### config.mk
export PLATFORM = ihp-sg13g2
export DESIGN_NAME = ramb_s4_fifo_ctrl
export DESIGN_NICKNAME = d
export VERILOG_FILES = /design/src/rtl/ramb_fifo_pkg.sv /design/src/rtl/ramb_fifo_skid.sv /design/src/rtl/ramb_s4_fifo_ctrl.sv
export SDC_FILE = /design/constraint.sdc
export NUM_CORES = 1
export LEC_CHECK = 0
export ABC_AREA = 1
export BUFFER_PORTS_ARGS = -buffer_cell sg13g2_buf_2
export CAP_MARGIN = 20
export CELL_PAD_IN_SITES_DETAIL_PLACEMENT = 1
export CELL_PAD_IN_SITES_GLOBAL_PLACEMENT = 2
export CORE_UTILIZATION = 37
export CTS_BUF_LIST = sg13g2_buf_4
export DETAILED_ROUTE_END_ITERATION = 8
export PLACE_DENSITY_LB_ADDON = 0.1
export SLEW_MARGIN = 20
export SYNTH_ARGS = -nofsm -noshare
export SYNTH_HDL_FRONTEND = slang
export SYNTH_SLANG_ARGS = --single-unit
### constraint.sdc
create_clock -name CLK -period 2.55 [get_ports CLK]
set_clock_uncertainty 0.1 [all_clocks]
set_input_delay 0.3825 -clock CLK [delete_from_list [all_inputs] [get_ports CLK]]
set_output_delay 0.3825 -clock CLK [all_outputs]
set_load 0.1 [all_outputs]
### src/rtl/ramb_fifo_pkg.sv
// Shared constants and types for the RAMB-backed FIFO controller.
package ramb_fifo_pkg;

    localparam int ADDR_W    = 12;
    localparam int DATA_W    = 4;
    localparam int DEPTH     = 1 << ADDR_W;
    localparam int AFULL_LVL = 4092;

    // Which side wins the single RAM port when both want it this cycle.
    typedef enum logic {
        PRIO_WR = 1'b0,
        PRIO_RD = 1'b1
    } prio_t;

endpackage

### src/rtl/ramb_fifo_skid.sv
// Two-entry output buffer that absorbs the RAM read latency. Output is driven
// straight from the head register; push and pop may coincide at any occupancy.
// Handshake: a word leaves when out_valid & out_ready are both high on a rising
// edge; out_ready while out_valid is low has no effect.
module ramb_fifo_skid #(
    parameter int DATA_W = 4
) (
    input  logic              clk,
    input  logic              rst,
    input  logic              push,
    input  logic [DATA_W-1:0] push_data,
    output logic [DATA_W-1:0] out_data,
    output logic              out_valid,
    input  logic              out_ready,
    output logic [1:0]        occ
);

    logic [DATA_W-1:0] head;
    logic [DATA_W-1:0] tail;
    logic [1:0]        occ_q;
    logic              pop;

    assign pop       = (occ_q != 2'd0) && out_ready;
    assign out_data  = head;
    assign out_valid = (occ_q != 2'd0);
    assign occ       = occ_q;

    // Occupancy and storage update for every push/pop combination.
    always_ff @(posedge clk) begin
        if (rst) begin
            occ_q <= 2'd0;
        end else begin
            case ({push, pop})
                2'b10: begin
                    if (occ_q == 2'd0) begin
                        head  <= push_data;
                        occ_q <= 2'd1;
                    end else if (occ_q == 2'd1) begin
                        tail  <= push_data;
                        occ_q <= 2'd2;
                    end
                end
                2'b01: begin
                    head  <= tail;
                    occ_q <= occ_q - 2'd1;
                end
                2'b11: begin
                    if (occ_q == 2'd2) begin
                        head <= tail;
                        tail <= push_data;
                    end else begin
                        head <= push_data;
                    end
                end
                default: begin
                end
            endcase
        end
    end

endmodule

### src/rtl/ramb_s4_fifo_ctrl.sv
// FIFO controller using one external 4096x4 single-port block RAM as storage.
// The single RAM port is shared between writes and prefetch reads; a 2-entry
// buffer hides the one-cycle RAM read latency.
// Handshake: a word is transferred on IN (resp. OUT) at a rising edge where
// the corresponding VALID and READY are both high; READY never depends on VALID.
module ramb_s4_fifo_ctrl #(
    parameter int ADDR_W    = ramb_fifo_pkg::ADDR_W,
    parameter int DATA_W    = ramb_fifo_pkg::DATA_W,
    parameter int AFULL_LVL = ramb_fifo_pkg::AFULL_LVL
) (
    input  logic              CLK,
    input  logic              RST,
    input  logic [DATA_W-1:0] IN_DATA,
    input  logic              IN_VALID,
    output logic              IN_READY,
    output logic [DATA_W-1:0] OUT_DATA,
    output logic              OUT_VALID,
    input  logic              OUT_READY,
    output logic [ADDR_W+1:0] COUNT,
    output logic              FULL,
    output logic              AFULL,
    output logic              EMPTY,
    output logic [ADDR_W-1:0] RAM_ADDR,
    output logic [DATA_W-1:0] RAM_DI,
    output logic              RAM_EN,
    output logic              RAM_WE,
    output logic              RAM_SSR,
    input  logic [DATA_W-1:0] RAM_DO
);

    import ramb_fifo_pkg::*;

    localparam logic [ADDR_W:0] CNT_FULL  = {1'b1, {ADDR_W{1'b0}}};
    localparam logic [ADDR_W:0] CNT_AFULL = (ADDR_W+1)'(AFULL_LVL);

    logic [ADDR_W-1:0] wptr;
    logic [ADDR_W-1:0] rptr;
    logic [ADDR_W:0]   ram_cnt;
    logic              inflight;
    logic [1:0]        buf_occ;
    prio_t             prio_q;
    prio_t             prio_d;
    logic              rd_req;
    logic              wr_req;
    logic              do_wr;
    logic              do_rd;

    // Prefetch only while the buffer plus the word in flight leaves room.
    assign rd_req   = (ram_cnt != '0) && (({1'b0, buf_occ} + {2'b00, inflight}) < 3'd2);
    assign wr_req   = IN_VALID && !FULL;
    assign IN_READY = !FULL && !(rd_req && (prio_q == PRIO_RD));
    assign do_wr    = IN_VALID && IN_READY;
    assign do_rd    = rd_req && !do_wr;

    assign RAM_EN   = do_wr || do_rd;
    assign RAM_WE   = do_wr;
    assign RAM_ADDR = do_wr ? wptr : rptr;
    assign RAM_DI   = IN_DATA;
    assign RAM_SSR  = RST;

    assign FULL  = (ram_cnt == CNT_FULL);
    assign AFULL = (ram_cnt >= CNT_AFULL);
    assign COUNT = {1'b0, ram_cnt} + (ADDR_W+2)'(inflight) + (ADDR_W+2)'(buf_occ);
    assign EMPTY = (COUNT == '0);

    // Arbitration priority register.
    always_ff @(posedge CLK) begin
        if (RST) begin
            prio_q <= PRIO_WR;
        end else begin
            prio_q <= prio_d;
        end
    end

    // After a contested cycle, hand priority to whichever side lost.
    always_comb begin
        prio_d = prio_q;
        if (rd_req && wr_req) begin
            prio_d = do_wr ? PRIO_RD : PRIO_WR;
        end
    end

    // Pointers, RAM occupancy and the read-in-flight marker.
    always_ff @(posedge CLK) begin
        if (RST) begin
            wptr     <= '0;
            rptr     <= '0;
            ram_cnt  <= '0;
            inflight <= 1'b0;
        end else begin
            inflight <= do_rd;
            if (do_wr) begin
                wptr    <= wptr + 1'b1;
                ram_cnt <= ram_cnt + 1'b1;
            end else if (do_rd) begin
                rptr    <= rptr + 1'b1;
                ram_cnt <= ram_cnt - 1'b1;
            end
        end
    end

    // RAM_DO is valid in the cycle after a read; it lands in the buffer then.
    ramb_fifo_skid #(
        .DATA_W (DATA_W)
    ) u_skid (
        .clk       (CLK),
        .rst       (RST),
        .push      (inflight),
        .push_data (RAM_DO),
        .out_data  (OUT_DATA),
        .out_valid (OUT_VALID),
        .out_ready (OUT_READY),
        .occ       (buf_occ)
    );

endmodule

; Word level (Yosys, flattened, before mapping)
; Cells that the tools add are included.
[totals]
regBits = 49
inputBits = 12
output_inout_bits = 42
elab_cells = 69
[op_classes]
addsub = 8
magnitude_cmp = 2
eq_ne = 11
muxes = 14
n_bitwise = 2
n_reduce_logical = 24
[op_table]
columns = op, count
row1 = 2-to-1 mux 13 bit, 2
row2 = "adder 12 x 1 -> 12 bit, second input constant", 2
row3 = 2-to-1 mux 4 bit, 5
row4 = adder 13 x 1 -> 14 bit, 1
row5 = adder 14 x 2 -> 14 bit, 1
row6 = logical NOT 14 bit, 1
row7 = "adder 13 x 1 -> 13 bit, second input constant", 1
row8 = "equality test 13 bit, second input constant", 1
row9 = "greater-or-equal comparator 13 x 12 -> 1 bit, second input constant", 1
row10 = nonzero test 13 bit, 1
row11 = "subtractor 13 x 1 -> 13 bit, second input constant", 1
row12 = 2-to-1 mux 12 bit, 1
row13 = one-hot mux 4 bit (3 select lines), 1
row14 = logical AND 1 bit, 8
row15 = one-hot mux 4 bit (2 select lines), 1
row16 = nonzero test 2 bit, 4
row17 = "equality test 2 bit, second input constant", 3
row18 = "inequality test 2 x 1 -> 1 bit, second input constant", 3
row19 = AND reduction 5 bit, 1
row20 = "equality test 2 x 1 -> 1 bit, second input constant", 2
row21 = 2-to-1 mux 2 bit, 2
row22 = one-hot mux 2 bit (2 select lines), 1
row23 = AND reduction 2 bit, 2
row24 = adder 2 x 1 -> 3 bit, 1
row25 = 11 further kinds, 14

; Depth between registers and ports, before layout
; Gate-level depths: netlist of run 1.
[depth]
depth_word = 11
mapped_depth = 21
depth_no_buf = 20

; By module
; A second synthesis of run 1 with hierarchy kept.
[unflattened]
hier_cells = 461
hier_area_um2 = 6007.4
[modules_own_cells]
columns = module, instances, cells_each, area_per_inst_um2, seq_area_each_um2
row1 = ramb_s4_fifo_ctrl, 1, 387, 5009.6, 1910.6
row2 = ramb_fifo_skid, 1, 74, 997.9, 489.9

; Worst setup path before layout of run 1
; OpenSTA, ideal clock, no wires.
[synth_timing]
path_kind = reg-to-output
startpoint = reg ram_cnt[0]
endpoint = out EMPTY
arrival_ns = 2.916
t_required_ns = 2.068
setup_slack_ns = -0.849
path_stages_with_launch = 13
path_buffers = 1
path_cell_list = dfrbpq_1 -> buf_16 -> xnor2_1 -> o21ai_1 -> nand2_1 -> o21ai_1 -> nand2_2 -> nor2_2 -> inv_1 -> nor3_2 -> xnor2_1 -> or2_1 -> nor4_1
[synth_between]
elab_chain_len = 3
[synth_lines]
columns = element, line
row1 = "start, declared", ramb_s4_fifo_ctrl.sv:38  ; logic [ADDR_W:0] ram_cnt;
row2 = "start signal, assigned", ramb_s4_fifo_ctrl.sv:94  ; ram_cnt <= ram_cnt + 1'b1;
row3 = "start signal, assigned", ramb_s4_fifo_ctrl.sv:97  ; ram_cnt <= ram_cnt - 1'b1;
row4 = adder 13 x 1 -> 14 bit, ramb_s4_fifo_ctrl.sv:63  ; assign COUNT = {1'b0, ram_cnt} + (ADDR_W+2)'(inflight) + (ADDR_W+2)'(buf_occ);
row5 = adder 14 x 2 -> 14 bit, ramb_s4_fifo_ctrl.sv:63
row6 = named net COUNT[6], ramb_s4_fifo_ctrl.sv:19  ; output logic [ADDR_W+1:0] COUNT,
row7 = logical NOT 14 bit, ramb_s4_fifo_ctrl.sv:64  ; assign EMPTY = (COUNT == '0);
row8 = "end, declared", ramb_s4_fifo_ctrl.sv:22  ; output logic EMPTY,
; The timed path passes the listed nets, and every way through them passes these cells.

; Worst setup path in the final report of run 1
[layout_timing]
startpoint = reg u_skid.occ_q[0] (netlist: u_skid.occ[0])
endpoint = out COUNT[12]
[layout_between]
elab_chain_len = 1
[layout_lines]
columns = element, line
row1 = "start, declared", ramb_fifo_skid.sv:20  ; logic [1:0] occ_q;
row2 = "start signal, assigned", ramb_fifo_skid.sv:45  ; occ_q <= occ_q - 2'd1;
row3 = adder 14 x 2 -> 14 bit, ramb_s4_fifo_ctrl.sv:63
row4 = "end, declared", ramb_s4_fifo_ctrl.sv:19
; Every way passes these cells.

==> impl_results.md, run 1 <==
- Cell Area, Synth: 5860 um2
- Clock Latency Late Sink: 240 ps
- Final WS setup: 155 ps
- Crit path max-delay cell type: dfrbpq_2
- CP endpoint kind: output pin
- WHS: 194 ps
- Final hold vios: 0
- Status: finished, final reports clean
- Metal4 wire length: 51 um
- Min-Delay Path Class: reg2reg
- Kind of critical path: reg2out
- CP required: 2070 ps
- Starting Density: 38.7%
- Sequential cell area: 2400 um2
- TritonCTS clock tree: built
- First-pass GRT wire length: 19200 um
- GP Congestion: 0.471
- Most used cell, CP: nand2_2
- Pins Over Slew Limit: 0
- Top FF cell, synth: dfrbpq_1
- Non-Filler Instances: 556
- Worst vdd ir: 6.72 mV
- Largest net degree at the start of global routing: 9
- Crit-path max FO: 3
- Most frequent cells after synthesis: nor2_1, inv_1, nand2_1, dfrbpq_1, o21ai_1
- Number of global-route vias before repair: 3068
- Area post-placement: 6580 um2
- DRC: 0
- Area grow syn2layout: 17.5%
- Worst slew pin tran: 315 ps
- Initial DRC Count: 102
- Finished Cell Area: 6890 um2
- Pwr dens: 452 nW/um2
- Type of origin of the critical path: flop
- Finish-stage setup viols: 0
- Die X: 161 um
- Sink Count: 49
- Dpl cells: 527
- Die Ht: 161 um
- DR pass1 iterations: 4
- Well tap count: 0
- Number of synthesized register bits: 49
- Most frequent cell after synthesis: nor2_1
- Ant. Diodes: 0
- Cell taking the most area after synthesis: dfrbpq_1
- Ranking of synthesized cells by area: dfrbpq_1, xnor2_1, nor2_1
- Global route overflow: 0
- Vias per inst: 5.25
- Fillcell total: 1158
- Worst slew margin: 87.4%
- WL Metal2: 6900 um
- Ports: 54
- Synthesized area per cell: 13.5 um2
- CORE AREA: 15200 um2
- Clock buffer depth: 2
- Antenna violations before repair: 0
- Clock root buffer master: buf_4
- Final period utilization: 93.9%
- Clk pin slew, worst setup/hold paths: 50 ps
- RSZ-0062 raised after global routing: true
- DR WL/cell: 21.3 um
- Max-cap viol count: 0
- Die Area: 25900 um2
- Lkg Pwr: 483 nW
- Cell variety after synth: 29
- CTS Buf Count: 9
- Htree depth: 3
- Worst slack, placed: 188 ps
- Sequential fraction of the synthesis area: 40.9%
- Fmax: 417 MHz
- DRT Wirelength: 11900 um
- DRT antenna net count: 0
- Core Rows: 32
- Synth top area share: 40.9%
- Max-fanout violation count: 0
- Tmin final: 2400 ps
- Number of port buffers: 45
- HPWL Detailed: 9460 um
- Global-route usage over all layers: 6.38%
- Max incr delay on CP: 200 ps
- Vias: 2918
- Ys Warns: 1
- Fin Setup TNS: 0 ps
- Fin nets: 563
- Footprint of the multi-input gates: 2970 um2
- Crit path cell chain: xnor2_1 > o21ai_1 > nand2_1 > o21ai_1 > nand2_2 > nor2_2 > inv_2 > nor3_2 > nand2_2 > nor2_2 > nand2_2 > inv_2 > nand2_2 > nor3_2 > xnor2_1 > buf_8
- CP bufs+invs: 3
- Share of layout cells above drive strength 1: 16.5%
- Crit path max-delay family: simple AND/OR/NAND/NOR gates
- Routed wl Metal3: 4910 um
- Arrival time at the worst endpoint: 1910 ps
- Post-Synthesis Cells: 434
power breakdown:
group          switching, mW  internal, mW  total, mW
clock                  0.192         0.139      0.331
sequential            0.0974          1.26       1.36
combinational           1.04         0.390       1.43
routing by layer:
layer,up-vias,part of all wire [%],track usage (%)
Metal5,-,0,0
Metal4,0,0.43,0
Metal3,16,41,9.21
Metal2,1279,58,17.3
Metal1,1623,-,-
area by class of cell:
class	instances	share of cell area [%]
multi-input combinational	312	43.2
clock inverter	7	0.553
tie	49	5.16
timing repair buffer	76	9.93
sequential	49	34.9
inverter	54	4.37
clock buffer	9	1.90
cell usage in the layout, fill, tap and decap left out, types with 3 or more instances in the layout:
| cell | n |
|---|---|
| xor2_1 | 4 |
| nand2_1 | 50 |
| inv_1 | 57 |
| a21oi_1 | 34 |
| nor3_2 | 4 |
| nand2_2 | 12 |
| nor2b_2 | 3 |
| mux2_1 | 5 |
| nor3_1 | 26 |
| nor2_2 | 9 |
| nand4_1 | 3 |
| buf_4 | 12 |
| tiehi | 49 |
| inv_2 | 4 |
| nand3_1 | 18 |
| xnor2_1 | 31 |
| buf_2 | 43 |
| o21ai_1 | 44 |
| dfrbpq_1 | 47 |
| nor2_1 | 57 |
| nor2b_1 | 3 |
| buf_1 | 28 |
final timing paths:
| path | from | to | slack [ps] | cells past startpoint |
|---|---|---|---|---|
| setup / recovery | u_skid.occ[0]$_SDFFE_PP0P_ | COUNT[12] | 150 | 16 |
| hold / removal | wptr[11]$_SDFFE_PP0P_ | wptr[11]$_SDFFE_PP0P_ | 190 | 1 |
| setup reg to reg | ram_cnt[10]$_SDFFE_PP0P_ | wptr[10]$_SDFFE_PP0P_ | 390 | 16 |
| hold reg to reg | wptr[11]$_SDFFE_PP0P_ | wptr[11]$_SDFFE_PP0P_ | 190 | 1 |
worst reg2reg max path: cells and delay by family, from the launching register on:
| family | cells | stage delay, ps |
|---|---|---|
| buf+inv | 3 | 360 |
| flops | 1 | 270 |
| simple gates | 13 | 1330 |
through the flow:
step	util, %	total power, mW
floorplan	-	2.50
global placement	43.4	2.77
detailed placement	43.4	2.78
CTS	44.7	3.13
global route	45.5	3.30
finish	45.5	3.11
sequential cells by signal, summed over array words and instances (netlist names):
| name | cells |
|---|---|
| inflight | 1 |
| prio_q | 1 |
| ram_cnt | 13 |
| rptr | 12 |
| u_skid.occ | 2 |
| u_skid.out_data | 4 |
| u_skid.tail | 4 |
| wptr | 12 |
kinds of logic (layout without fill, tap and decap cells):
group	Yosys count	count (layout)	synth area share [%]
buffers and inverters	72	146	8.39
xor gates and xnor gates	35	35	8.67
AOI/OAI and AO/OA	79	79	12.3
DFF	49	49	40.9
and+or+nand+nor	193	193	28.1
muxes	5	5	1.55
other	1	49	0.124
what timing repair did:
item	4_1_cts	5_1_grt
setup buffers	1	12
hold buffers	0	0
pin swaps	3	7
resized for setup	5	6
endpoints found under the setup margin	3	14
(Power assumes the default switching activity.)
==> inputs of run 2 (changes only) <==
- CORE_MARGIN: not set -> 20
- CTS_CLUSTER_DIAMETER: not set -> 100
- SETUP_SLACK_MARGIN: not set -> 0.3
==> impl_results.md, run 2 (same netlist as run 1, synthesis figures left out) <==
- Status: finished, final reports clean
- R2R Path Start: ram_cnt[0]$_SDFFE_PP0P_
- Vias per inst: 5.26 (+0.25%)
- Fin Setup TNS: 0 ps (unchanged)
- Worst R2R End: ram_cnt[12]$_SDFFE_PP0P_
- Clock buffer depth: 2 (unchanged)
- Number of port buffers: 45 (unchanged)
- DRT antenna net count: 0 (unchanged)
- Arrival time at the worst endpoint: 1960 ps (+50 ps)
- Die Area: 27500 um2 (+6.3%)
- Area grow syn2layout: 27.0%
- Commonest non-fill, non-tap cell in the layout: nor2_1
- Die Ht: 166 um (+3.1%)
- # hold bufs at CTS: 0 (unchanged)
- Final hold vios: 0 (unchanged)
- Die X: 166 um (+3.1%)
- RSZ-0062 raised after global routing: true
- Worst slew pin tran: 312 ps (-3.34 ps)
- DRT Wirelength: 13100 um (+10%)
- Largest Register: ram_cnt
- Hold Startpoint: wptr[11]$_SDFFE_PP0P_
- Final period utilization: 95.8% (+1.8 points)
- Global-route usage over all layers: 6.45% (+0.074 points)
- Max-cap viol count: 0 (unchanged)
- Routed wl Metal3: 5200 um (+5.8%)
- Total power: 3.28 mW (+5.2%)
- Core Rows: 32 (unchanged)
- Antenna violations before repair: 0 (unchanged)
- Clk pin slew, worst setup/hold paths: 50 ps (about the same)
- Worst R2R Path Depth: 22 (+6)
- Type of origin of the critical path: flop
- Commonest non-fill, non-tap cells in the layout: nor2_1, inv_1, buf_1, tiehi, nand2_1
- Ant. Diodes: 0 (unchanged)
- First-pass GRT wire length: 21000 um (+8.9%)
- TritonCTS clock tree: built
- Kind of critical path: reg2out
- Clock root buffer master: buf_4
- Tmin final: 2440 ps (+46.3 ps)
- Well tap count: 0 (unchanged)
- Fmax: 410 MHz (-1.9%)
- WL Metal2: 7710 um (+12%)
- Starting Density: 38.7% (unchanged)
- Worst slew margin: 87.6% (+0.13 points)
- Largest regs: ram_cnt (13), rptr (12), wptr (12)
- R2r setup slk: 520 ps (+130 ps)
- Pwr dens: 440 nW/um2 (-2.6%)
- Ports: 54 (unchanged)
- HPWL Detailed: 9730 um (+2.9%)
- Sink Count: 49 (unchanged)
- Max reg flops: 13 (unchanged)
- GP Congestion: 0.495 (+5.1%)
- Number of global-route vias before repair: 3334 (+8.7%)
- Initial DRC Count: 101 (-0.98%)
- Share of layout cells above drive strength 1: 20.6% (+4.0 points)
- Clock Latency Late Sink: 240 ps (about the same)
- Vias: 3120 (+6.9%)
- Global route overflow: 0 (unchanged)
- Htree depth: 3 (unchanged)
- Lkg Pwr: 464 nW (-4.0%)
- Max-fanout violation count: 0 (unchanged)
- CORE AREA: 15200 um2 (unchanged)
- Crit-path max FO: 2 (-1)
- DR pass1 iterations: 4 (unchanged)
- DR WL/cell: 22.0 um (+3.2%)
- CP required: 2070 ps (about the same)
- Pins Over Slew Limit: 0 (unchanged)
- Metal4 wire length: 152 um (+200%)
- Min-Delay Path Class: reg2reg
- DRC: 0 (unchanged)
- WHS Path Cells: 1 (unchanged)
- Fin nets: 600 (+6.6%)
- CP endpoint kind: output pin
- Worst vdd ir: 12.4 mV (+84%)
- Fillcell total: 1097 (-5.3%)
- CTS Buf Count: 9 (unchanged)
- Largest net degree at the start of global routing: 9 (unchanged)
- Hold Path End: wptr[11]$_SDFFE_PP0P_
- Finish-stage setup viols: 0 (unchanged)
-- run 2: changes by cell type in the layout (fill, tap and decap cells not counted), sizes merged --
cell / previous run / this run
buf: 85 / 122
-- run 2: layout make-up --
cell class                      count  area (um2)  share of cell area, %
Multi-Input combinational cell    312        3010                   40.4
Sequential cell                    49        2420                   32.5
Timing Repair Buffer              113        1180                   15.9
Tie cell                           49         356                   4.78
Inverter                           54         316                   4.24
Clock buffer                        9         131                   1.75
Clock inverter                      7        38.1                  0.512
-- run 2: how the worst max path moves through the flow --
stage                end                     from  cells after the start  slack (ps)
3_5_place_dp   COUNT[12]  ram_cnt[0]$_SDFFE_PP0P_                     16         150
4_1_cts        COUNT[12]  ram_cnt[0]$_SDFFE_PP0P_                     16         160
2_1_floorplan      EMPTY  ram_cnt[0]$_SDFFE_PP0P_                     12        -260
5_1_grt            EMPTY  ram_cnt[0]$_SDFFE_PP0P_                     16         -40
6_report           EMPTY  ram_cnt[0]$_SDFFE_PP0P_                     16         110
3_3_place_gp   COUNT[12]  ram_cnt[0]$_SDFFE_PP0P_                     16         190
-- run 2: per-layer routing --
layer	GRT usage, %	vias up	part of all wire (%)
Metal2	17.0	1387	59
Metal1	-	1707	-
Metal5	0	-	0
Metal3	9.69	26	40
Metal4	0.0162	0	1.2
-- run 2: worst max-delay path: stages (launching register included) --
cell and delay (ps):
dfrbpq_2 210, xnor2_1 110, o21ai_1 130, nand2_1 70, o21ai_1 70, nand2_2 80, nor2_2 80, buf_1 90
buf_1 70, buf_1 70, buf_1 70, buf_1 70, buf_2 80, xnor2_1 70, or2_1 130, nor4_2 170
buf_8 150
-- run 2: where the power goes --
group | internal, mW | switching [mW] | total, mW
sequential | 1.27 | 0.0960 | 1.36
clock | 0.139 | 0.191 | 0.331
combinational | 0.498 | 1.08 | 1.58
-- run 2: timing repair --
| action | 4_1_cts | 5_1_grt |
|---|---|---|
| pin swaps | 13 | 17 |
| setup buffers | 34 | 17 |
| gates resized for setup | 18 | 38 |
| gates cloned | 0 | 0 |
| setup endpoints to repair | 18 | 25 |
-- run 2: per-stage QoR --
step                cells  setup WS (ps)  area (um2)  util (%)  hold WS, ps
floorplan             482           -256        6310         -          162
CTS                   576            157        7140      47.1          199
global placement      526            189        6600      43.6          173
detailed placement    526            152        6600      43.6          184
finish                593            108        7440      49.1          197
global route          593          -38.0        7440      49.1          212
==> inputs of run 3 (changes only) <==
- CORE_UTILIZATION: 37 -> 36
- CTS_BUF_LIST: sg13g2_buf_4 -> not set
==> impl_results.md, run 3 (same netlist as run 1, synthesis figures left out) <==
- Fmax: 407 MHz (-0.56%)
- Min-Delay Path Class: reg2reg
- Pins Over Slew Limit: 0 (unchanged)
- Starting Density: 36.9% (-1.7 points)
- CTS Buf Count: 9 (unchanged)
- Commonest non-fill, non-tap cell in the layout: inv_1
- HPWL Detailed: 9820 um (+0.84%)
- Utilization after layout: 46.3% (-2.8 points)
- CP bufs+invs: 4 (-3)
- Global-route usage over all layers: 6.23% (-0.22 points)
- CP required: 2070 ps (about the same)
- Vias: 3039 (-2.6%)
- Kind of critical path: reg2out
- TritonCTS clock tree: built
- Fin nets: 585 (-2.5%)
- CP endpoint kind: output pin
- Lkg Pwr: 513 nW (+11%)
- Largest Register: ram_cnt
- Die Area: 28100 um2 (+2.1%)
- Die X: 168 um (+1.0%)
- GP Congestion: 0.481 (-2.8%)
- Ports: 54 (unchanged)
- DRT Wirelength: 12800 um (-2.1%)
- Clock Latency Late Sink: 230 ps (about the same)
- Max incr delay on CP: 210 ps (about the same)
- Number of port buffers: 45 (unchanged)
- Crit path max-delay cell type: dfrbpq_2
- CORE AREA: 15900 um2 (+4.7%)
- Max reg flops: 13 (unchanged)
- Metal4 wire length: 55 um (-64%)
- Most used cell, CP: nand2_2
- Largest regs: ram_cnt (13), rptr (12), wptr (12)
- Largest net degree at the start of global routing: 9 (unchanged)
- Pwr dens: 442 nW/um2 (+0.35%)
- Max-cap viol count: 0 (unchanged)
- Number of global-route vias before repair: 3184 (-4.5%)
- Type of origin of the critical path: flop
- Crit path max-delay family: simple AND/OR/NAND/NOR gates
- Max-fanout violation count: 0 (unchanged)
- Final period utilization: 96.3% (+0.54 points)
- WL Metal2: 7690 um (-0.27%)
- WHS: 198 ps (+0.772 ps)
- Sink Count: 49 (unchanged)
- Clock root buffer master: buf_4
- DR pass1 iterations: 4 (unchanged)
- Worst slew margin: 88.9% (+1.4 points)
- Clock buffer depth: 2 (unchanged)
- Arrival time at the worst endpoint: 1970 ps (about the same)
- Share of layout cells above drive strength 1: 19.0% (-1.5 points)
- DR WL/cell: 22.1 um (+0.49%)
- Die Ht: 168 um (+1.0%)
- Crit path cell chain: xnor2_1 > o21ai_1 > nand2_1 > o21ai_1 > nand2_2 > nor2_2 > inv_2 > nor3_2 > nand2_2 > nor2_2 > nand2_2 > inv_2 > nand2_2 > nor3_2 > buf_1 > and2_1 > buf_8
- Worst vdd ir: 5.89 mV (-52%)
- Core Rows: 33 (+3.1%)
- RSZ-0062 raised after global routing: true
- Commonest non-fill, non-tap cells in the layout: inv_1, nor2_1, tiehi, nand2_1, buf_1
- Antenna violations before repair: 0 (unchanged)
- Global route overflow: 0 (unchanged)
- Area grow syn2layout: 25.3%
- Htree depth: 3 (unchanged)
- Clk pin slew, worst setup/hold paths: 60 ps (about the same)
- Final hold vios: 0 (unchanged)
- Ant. Diodes: 0 (unchanged)
- Vias per inst: 5.26 (about the same)
- Routed wl Metal3: 5050 um (-2.9%)
- First-pass GRT wire length: 20300 um (-3.0%)
- Worst slew pin tran: 278 ps (-34.5 ps)
- Initial DRC Count: 120 (+19%)
- DRC: 0 (unchanged)
- DRT antenna net count: 0 (unchanged)
- Fillcell total: 1171 (+6.7%)
- Tmin final: 2460 ps (+13.7 ps)
- Status: finished, final reports clean
- Finish-stage setup viols: 0 (unchanged)
- # hold bufs at CTS: 0 (unchanged)
- Crit-path max FO: 3 (+1)
- Well tap count: 0 (unchanged)
- Top sig layer: Metal4
run 3: cell types whose count changed in the layout (fill, tap and decap cells not counted), moves of 2 or more:
| cell | before | now |
|---|---|---|
| nor2_1 | 56 | 54 |
| buf_2 | 42 | 29 |
| dfrbpq_2 | 9 | 6 |
| dfrbpq_1 | 40 | 43 |
| buf_1 | 51 | 46 |
| nor2_2 | 10 | 12 |
| buf_8 | 12 | 17 |
run 3: report_power, final:
part           switching, mW  internal [mW]  total, mW
clock network          0.185          0.139      0.324
registers             0.0985           1.26       1.36
logic                   1.09          0.472       1.56
run 3: area by class of cell:
type                       count  area (um2)  share of cell area [%]
multi-input combinational    312        3010                    41.0
sequential                    49        2410                    32.8
timing repair buffer          98        1090                    14.8
tie                           49         356                    4.84
inverter                      54         316                    4.30
clock buffer                   9         131                    1.78
clock inverter                 7        38.1                   0.519
run 3: worst reg2reg max path: cells and delay by family (launching register included):
| family | cells | stage delay (ps) |
|---|---|---|
| xor gates and xnor gates | 1 | 180 |
| DFF | 1 | 260 |
| buffers and inverters | 3 | 230 |
| and+or+nand+nor | 14 | 1160 |
run 3: routing by layer:
layer   track usage, %  up-vias
Metal2            16.7     1355
Metal3            9.15       14
Metal5               0        -
Metal4               0        0
Metal1               -     1670
run 3: repair_timing:
item	in CTS	in global routing
endpoints found under the setup margin	18	30
hold endpoints to repair	0	0
setup buffers	20	17
pin swaps	13	16
gates resized for setup	22	34
run 3: worst paths after layout:
kind,end,cells after the start,startpoint,slack [ps]
setup / recovery,COUNT[13],17,ram_cnt[0]$_SDFFE_PP0P_,90
setup reg to reg,ram_cnt[12]$_SDFFE_PP0P_,18,ram_cnt[2]$_SDFFE_PP0P_,490
hold / removal,wptr[11]$_SDFFE_PP0P_,1,wptr[11]$_SDFFE_PP0P_,200
hold reg to reg,wptr[11]$_SDFFE_PP0P_,1,wptr[11]$_SDFFE_PP0P_,200
run 3: per-stage QoR:
stage	setup TNS [ps]	total power [mW]	worst slack, ps	cell area, um2	instances
final	0	3.25	94.6	7350	578
after global routing	-333	3.42	-121	7350	578
after CTS	0	3.18	194	7020	561
after detailed placement	0	2.79	148	6580	525
after global placement	0	2.78	191	6580	525
after floorplan	-258	2.52	-256	6310	482
